<file path="src/rtl/tpu_pkg.sv">
// Shared widths and element types for the 4x4 weight-stationary systolic array.
// Latency: n/a (package only).
// Backpressure: n/a.
package tpu_pkg;

    localparam int N      = 4;
    localparam int DATA_W = 8;
    localparam int ACC_W  = 24;
    localparam int PROD_W = 2 * DATA_W;

    typedef logic [DATA_W-1:0] data_t;
    typedef logic [PROD_W-1:0] prod_t;
    typedef logic [ACC_W-1:0]  acc_t;

endpackage : tpu_pkg

</file>
<file path="src/rtl/tpu_pe.sv">
// One processing element: stationary weight, forwarded activation, accumulated partial sum.
// Latency: 1 cycle from inputs to registered wt/dat/psum outputs.
// Backpressure: none; load mode shifts the weight and clears dat/psum every edge.
module tpu_pe
    import tpu_pkg::*;
(
    input  logic  clk,
    input  logic  rst_n,
    input  logic  control_i,
    input  data_t wt_i,
    input  data_t data_i,
    input  acc_t  psum_i,
    output data_t wt_o,
    output data_t data_o,
    output acc_t  psum_o
);

    data_t wt_q,   wt_d;
    data_t dat_q,  dat_d;
    acc_t  psum_q, psum_d;
    prod_t prod;

    // Unsigned 8x8 product; it is zero-extended into the 24-bit accumulator.
    assign prod = data_i * wt_q;

    // Load mode shifts weights down and flushes the pipeline; compute mode holds weights and MACs.
    always_comb begin
        wt_d   = wt_q;
        dat_d  = dat_q;
        psum_d = psum_q;
        if (control_i) begin
            wt_d   = wt_i;
            dat_d  = '0;
            psum_d = '0;
        end else begin
            dat_d  = data_i;
            psum_d = psum_i + {{(ACC_W-PROD_W){1'b0}}, prod};
        end
    end

    // State registers with asynchronous clear.
    always_ff @(posedge clk or negedge rst_n) begin
        if (!rst_n) begin
            wt_q   <= '0;
            dat_q  <= '0;
            psum_q <= '0;
        end else begin
            wt_q   <= wt_d;
            dat_q  <= dat_d;
            psum_q <= psum_d;
        end
    end

    assign wt_o   = wt_q;
    assign data_o = dat_q;
    assign psum_o = psum_q;

endmodule : tpu_pe

</file>
<file path="src/rtl/tpu_mmu.sv">
// 4x4 weight-stationary systolic matrix unit; driver supplies the input skew.
// Latency: vector k's column-c result is on pe3c_out right after edge k+3+c.
// Backpressure: none; one result per column per cycle, control=1 flushes in-flight sums.
module tpu_mmu
    import tpu_pkg::*;
(
    input  logic                  clk,
    input  logic                  rst_n,
    input  logic                  control,
    input  logic [N*DATA_W-1:0]   wt_arr,
    input  logic [N*DATA_W-1:0]   data_arr,
    output logic [ACC_W-1:0]      pe30_out,
    output logic [ACC_W-1:0]      pe31_out,
    output logic [ACC_W-1:0]      pe32_out,
    output logic [ACC_W-1:0]      pe33_out,
    output logic [N*ACC_W-1:0]    acc_out
);

    // Registered outputs of every PE, kept as 2-D arrays so they can be probed by row/column.
    data_t wt_out   [N][N];
    data_t data_out [N][N];
    acc_t  psum_out [N][N];

    genvar gr, gc;
    generate
        for (gr = 0; gr < N; gr++) begin : g_row
            for (gc = 0; gc < N; gc++) begin : g_col
                data_t wt_in;
                data_t dat_in;
                acc_t  ps_in;

                // Weights and partial sums flow down the columns; row 0 takes them from the ports.
                if (gr == 0) begin : g_top
                    assign wt_in = wt_arr[gc*DATA_W +: DATA_W];
                    assign ps_in = '0;
                end else begin : g_below
                    assign wt_in = wt_out[gr-1][gc];
                    assign ps_in = psum_out[gr-1][gc];
                end

                // Activations flow right along the rows; column 0 takes them from the ports.
                if (gc == 0) begin : g_left
                    assign dat_in = data_arr[gr*DATA_W +: DATA_W];
                end else begin : g_right
                    assign dat_in = data_out[gr][gc-1];
                end

                tpu_pe u_pe (
                    .clk       (clk),
                    .rst_n     (rst_n),
                    .control_i (control),
                    .wt_i      (wt_in),
                    .data_i    (dat_in),
                    .psum_i    (ps_in),
                    .wt_o      (wt_out[gr][gc]),
                    .data_o    (data_out[gr][gc]),
                    .psum_o    (psum_out[gr][gc])
                );
            end
        end
    endgenerate

    assign pe30_out = psum_out[N-1][0];
    assign pe31_out = psum_out[N-1][1];
    assign pe32_out = psum_out[N-1][2];
    assign pe33_out = psum_out[N-1][3];
    assign acc_out  = {pe33_out, pe32_out, pe31_out, pe30_out};

endmodule : tpu_mmu

</file>
<file path="config.mk">
export PLATFORM = asap7
export DESIGN_NAME = tpu_mmu
export DESIGN_NICKNAME = d
export VERILOG_FILES = /design/src/rtl/tpu_pkg.sv /design/src/rtl/tpu_pe.sv /design/src/rtl/tpu_mmu.sv
export SDC_FILE = /design/constraint.sdc
export NUM_CORES = 2
export LEC_CHECK = 0
export ABC_AREA = 1
export BUFFER_PORTS_ARGS = -buffer_cell BUFx2_ASAP7_75t_R
export CAP_MARGIN = 20
export CORE_UTILIZATION = 45
export CORNER = BC
export DETAILED_ROUTE_END_ITERATION = 7
export MAX_ROUTING_LAYER = M5
export PLACE_DENSITY = 0.68
export RECOVER_POWER = 25
export SLEW_MARGIN = 40
export SYNTH_ARGS = -nofsm -noshare
export SYNTH_HDL_FRONTEND = slang
export SYNTH_SLANG_ARGS = --single-unit
</file>
<file path="constraint.sdc">
# times in ps, capacitances in fF
create_clock -name clk -period 680 [get_ports clk]
set_clock_uncertainty 5 [all_clocks]
set_input_delay 136 -clock clk [delete_from_list [all_inputs] [get_ports clk]]
set_output_delay 136 -clock clk [all_outputs]
set_load 5 [all_outputs]
</file>
### Word-level counts from Yosys, hierarchy flattened

Cells that the tools add are included.

| word-level totals | value |
|---|---|
| register bits | 576 |
| input bits | 67 |
| output and inout bits | 192 |
| logic and storage cells | 100 |

| cells by class | value |
|---|---|
| $add $sub $neg | 12 |
| multipliers | 16 |
| multiplexer cells | 28 |

Operator list:

| operator | count |
|---|---|
| $mux W24 | 12 |
| $mul A8 B8 Y16 | 16 |
| $add A24 B16 Y24 | 8 |
| $mux W8 | 12 |
| $add A16 B16 Y17 | 4 |
| $mux W16 | 4 |

### Logic depth before layout (Yosys ltp)

| logic depth | value |
|---|---|
| word-level depth | 3 |
| gate-level depth with buffers | 23 |
| mapped depth without buffers | 22 |

### Modules after synthesis

Synthesis repeated with hierarchy kept, for this count alone.

| second synthesis, totals | value |
|---|---|
| cells, all modules | 8662 |
| area total of the unflattened synthesis | 1029.917 µm² |

Modules (own cells, without submodules):

| module | times used | cells each | area an instance (µm²) | seq. area each (µm²) |
|---|---|---|---|---|
| tpu_pe at g_row[1].g_col[3].u_pe ... | 9 | 535 | 63.671 | 15.163 |
| tpu_pe at g_row[0].g_col[0].u_pe ... | 5 | 536 | 64.429 | 15.163 |
| tpu_pe at g_row[0].g_col[1].u_pe | 1 | 540 | 64.385 | 15.163 |
| tpu_pe at g_row[1].g_col[2].u_pe | 1 | 530 | 63.306 | 15.163 |
| tpu_mmu | 1 | 97 | 7.042 | 0.000 |

### Worst setup path after synthesis

Ideal clock, no wire load.

| timing path | value |
|---|---|
| path kind | input to register |
| from | input port data_arr[9] |
| to | register g_row[1].g_col[0].u_pe.psum_q[15] |
| library setup time | 15.0 ps |
| arrival | 534.2 ps |
| data required time | 660.0 ps |
| slack | 125.8 ps |
| stages on the path | 21 |
| buffers on the path | 1 |
| path through | BUFx2 INVx1 NOR2x1 XOR2x2 AO32x1 FAx1 INVx1 XOR2x2 FAx1 INVx1 FAx1 INVx1 FAx1 NOR2x1 OA21x2 NAND2x1 AOI22x1 AND3x1 NOR2x1 XOR2x2 NOR2x1 |

| on the way | value |
|---|---|
| cells in the longest elaborated chain, start to end | 3 |

RTL lines:

| element | RTL line | RTL |
|---|---|---|
| from (decl) | tpu_mmu.sv:11 | `input logic [N*DATA_W-1:0] data_arr,` |
| $mul A8 B8 Y16 | tpu_pe.sv:24 | `assign prod = data_i * wt_q;` |
| $add A16 B16 Y17 | tpu_pe.sv:37 | `psum_d = psum_i + {{(ACC_W-PROD_W){1'b0}}, prod};` |
| $mux W24 | tpu_pe.sv:31 | `if (control_i) begin` |
| via g_row[1].g_col[0].u_pe.psum_d[15] | tpu_pe.sv:20 | `acc_t psum_q, psum_d;` |
| to (signal assigned) | tpu_pe.sv:50 | `psum_q <= psum_d;` |
| to (decl) | tpu_pe.sv:20 |  |

The timed path passes the listed nets, and every way through them passes these cells.
A chain may end at the register's enable or synchronous reset.

### Worst setup path in the final report

| timing path | value |
|---|---|
| from | register g_row[1].g_col[0].u_pe.dat_q[3] |
| to | register g_row[1].g_col[1].u_pe.psum_q[15] |

| on the way | value |
|---|---|
| cells in the longest elaborated chain, start to end | 3 |

RTL lines:

| element | RTL line | RTL |
|---|---|---|
| from (decl) | tpu_pe.sv:19 | `data_t dat_q, dat_d;` |
| from (signal assigned) | tpu_pe.sv:49 | `dat_q <= dat_d;` |
| $mul A8 B8 Y16 | tpu_pe.sv:24 |  |
| $add A16 B16 Y17 | tpu_pe.sv:37 |  |
| $mux W24 | tpu_pe.sv:31 |  |
| via g_row[1].g_col[1].u_pe.psum_d[15] | tpu_pe.sv:20 |  |
| to (signal assigned) | tpu_pe.sv:50 |  |
| to (decl) | tpu_pe.sv:20 |  |

The timed path passes the listed nets, and every way through them passes these cells.

==> out/qor.yml <==
global_route:
  grt_start_max_net_pins: 91
  grt_usage: 0.106
  grt_pass1_vias: 47400
  overflow: 0
  grt_pass1_wl_um: 22500
placed_design:
  dp_hpwl_um: 11300
  gp_congestion: 0.634
  port_buffers: 226
setup_path:
  slowest_delay_ps: 64
  worst_ep_required_time_ps: 732
  crit_buf_inv: 3
  crit_path_max_fanout: 6
  end_kind: "flip-flop"
  critical_path.top_delay_family: "adder cells"
  crit_top_cell: "FAx1"
  worstSetupStartpointType: "flip-flop"
  crit_type: "flip-flop to flip-flop"
  cp_slowest_cell: "DFFASRHQNx1"
  crit_chain: "INVx1, NAND2x1, FAx1, FAx1, XOR2x2, AND2x2, FAx1, INVx1, FAx1, INVx1, FAx1, OAI21x1, AO21x1, AO21x1, AO21x1, NAND2x1, AO21x1, OAI21x1, AOI21x1"
  crit_arrival_ps: 578
run:
  drv_cap: 0
routing:
  dr_total_vias: 48600
  detail-route-antenna-nets: 0
  first_pass_iters: 4
  routed_wl_um: 13200
  drcViolationCount: 0
  wl_per_cell_um: 1.72
  routed_via_density: 6.34
  drtIter0Drc: 1246
synthesis:
  synth_top_cells_by_area: "DFFASRHQNx1 (24%), FAx1 (18%), NOR2x1 (14%), XOR2x2 (9.4%), INVx1 (8.1%)"
  syn_inst: 6827
  synth_flop_cell: "DFFASRHQNx1"
  syn_area_um2: 816
  synth-seq-area-share: 0.238
  synth_top_area_share: 0.238
  yosysTopAreaCell: "DFFASRHQNx1"
  synth.avg_cell_area_um2: 0.120
  async_reset_ff_frac: 1.00
  synthDistinctLibCells: 46
  yosys_warnings: 1
  ys_seq_elements: 512
clock_network:
  cts_hold_buf: 0
  cts_made_buffers: 30
  cts_root_buffer: "BUFx16f"
  postCtsSetupRepairBufs: 0
  clock-sinks: 512
  cts.clk_slew.worst_paths_ps: 14
  cts_tree: "built"
  post_cts_resize_count: 0
  clkLatencyLatePin_ps: 77
  cts_max_level: 1
  clk_path_buf_depth: 3
sta:
  slew_headroom: 0.0254
  fin_crit_sh: 0.774
  drv_slew: 0
  setup_viol: 0
  finalCriticalPeriod_ps: 526
  fin_tns_setup_ps: 0
  fmax_mhz: 1900
  hold_viol: 0
  worstMarginPinSlew_ps: 312
  holdWs_ps: 40.3
  rsz0062_at_grt: "no"
floorplan:
  ios: 259
  rows: 157
  fp.dieH_um: 44.6
  dieArea_mm2: 0.00199
  die_w_um: 44.6
  design.core.area_mm2: 0.00180
  start_util: 0.453
finish:
  drive_gt1_frac: 0.206
  regArea_um2: 194
  multiInputGateArea_um2: 524
  n_antenna_cell: 0
  layout.nets: 8029
  area_delta_synth_final_pct: 5.16
  fillers: 9333
power_and_ir_drop:
  powerDensity_mw_per_mm2: 7420
  leakagePower_nw: 511
  ir_drop_uv: 4310
status:
  outcome: "finished clean"
min_path:
  hp-class: "flip-flop to flip-flop"
==> worst reg2reg max path: stages (launching register included) <==
cell and delay (ps):
DFFASRHQNx1 64, INVx1 36, NAND2x1 20, FAx1 54
FAx1 59, XOR2x2 30, AND2x2 18, FAx1 16
INVx1 13, FAx1 17, INVx1 15, FAx1 31
OAI21x1 10, AO21x1 22, AO21x1 23, AO21x1 22
NAND2x1 11, AO21x1 19, OAI21x1 10, AOI21x1 11
==> power by group <==
part | switching (mW) | internal, mW | total (mW)
logic | 2.24 | 1.74 | 3.99
clock network | 0.432 | 0.660 | 1.09
registers | 0.235 | 1.05 | 1.29
total | 2.91 | 3.46 | 6.37
==> placed cells by master, fill, tap and decap left out, drive strengths merged, types with 154 or more instances in the layout <==
master / count
AO21: 319
TIEHI: 512
AOI21: 154
FA: 705
BUF: 291
NAND2: 426
NOR2: 1317
XOR2: 481
OA21: 188
DFFASRHQN: 512
AND2: 317
INV: 1543
==> final timing paths <==
path	start	end	slack, ps	depth (start not counted)
setup / recovery	g_row[1].g_col[0].u_pe.data_o[3]	g_row[1].g_col[1].u_pe.psum_o[15]	154	19
hold / removal	g_row[2].g_col[3].u_pe.psum_o[18]	g_row[3].g_col[3].u_pe.psum_o[18]	40	2
setup reg to reg	g_row[1].g_col[0].u_pe.data_o[3]	g_row[1].g_col[1].u_pe.psum_o[15]	154	19
hold reg to reg	g_row[2].g_col[3].u_pe.psum_o[18]	g_row[3].g_col[3].u_pe.psum_o[18]	40	2
max in group asynchronous	rst_n	g_row[0].g_col[3].u_pe.wt_o[1]	400	2
min in group asynchronous	rst_n	g_row[3].g_col[1].u_pe.psum_o[18]	72	1
==> Yosys cell counts (4+ instances only) <==
library cell and n:
INVx1 1519, NOR2x1 1295, FAx1 705, DFFASRHQNx1 512, XOR2x2 478, NAND2x1 423, BUFx2 367, AO21x1 318
AND2x2 314, OA21x2 188, AOI21x1 154, AND3x1 113, OAI21x1 89, XNOR2x2 57, AO32x1 50, OR2x2 47
MAJx2 40, NOR2x2 22, OA211x2 18, BUFx6f 17, NAND3x1 16, NOR3x1 10, AOI22x1 9, BUFx4f 8
INVx2 7, OAI22x1 7, AO221x1 6, BUFx3 6, INVx4 4
==> metrics by stage <==
step / power, mW / setup WS, ps / area (um^2) / cells / utilization
after floorplan: 5.02 / 126 / 840 / 7373 / -
after global placement: 5.29 / 87.2 / 840 / 7609 / 0.465
after detailed placement: 5.32 / 88.7 / 840 / 7611 / 0.466
after CTS: 6.42 / 151 / 857 / 7666 / 0.475
after global routing: 6.66 / 134 / 859 / 7673 / 0.476
final: 6.37 / 154 / 859 / 7673 / 0.476
==> cell families (layout without fill, tap and decap cells) <==
family,after synthesis,count (layout),share of synthesized area
and+or+nand+nor,2257,2257,0.247
other,2,548,0.000107
AOI/OAI and AO/OA,840,840,0.106
DFF,512,512,0.238
adders and majority gates,745,745,0.183
buffers and inverters,1932,1839,0.120
xor gates and xnor gates,539,539,0.106
==> metal layers <==
layer | GRT usage | wire [um] | vias up
M1 | - | - | 18700
M2 | 0.206 | 5350 | 27900
M3 | 0.171 | 6690 | 1844
M4 | 0.0107 | 940 | 203
M5 | 0.00894 | 203 | 0
M6 | - | 0 | 0
M7 | - | 0 | -
==> registers in the layout (all words and copies together), names as in the netlist <==
name / cells
g_row.g_col.u_pe.wt_o: 128
g_row.g_col.u_pe.psum_o: 288
g_row.g_col.u_pe.data_o: 96
==> final cells by class <==
| cell class | instances | area share |
|---|---|---|
| repair buffers | 252 | 0.0238 |
| multi-input cells | 4381 | 0.610 |
| well taps | 393 | 0.0133 |
| flip-flops and latches | 512 | 0.226 |
| inverters | 1532 | 0.0785 |
| tie cells | 548 | 0.0279 |
| clock inverters | 16 | 0.00321 |
| clock buffers | 39 | 0.0169 |
Note: power is estimated with default switching activity, not from simulation.
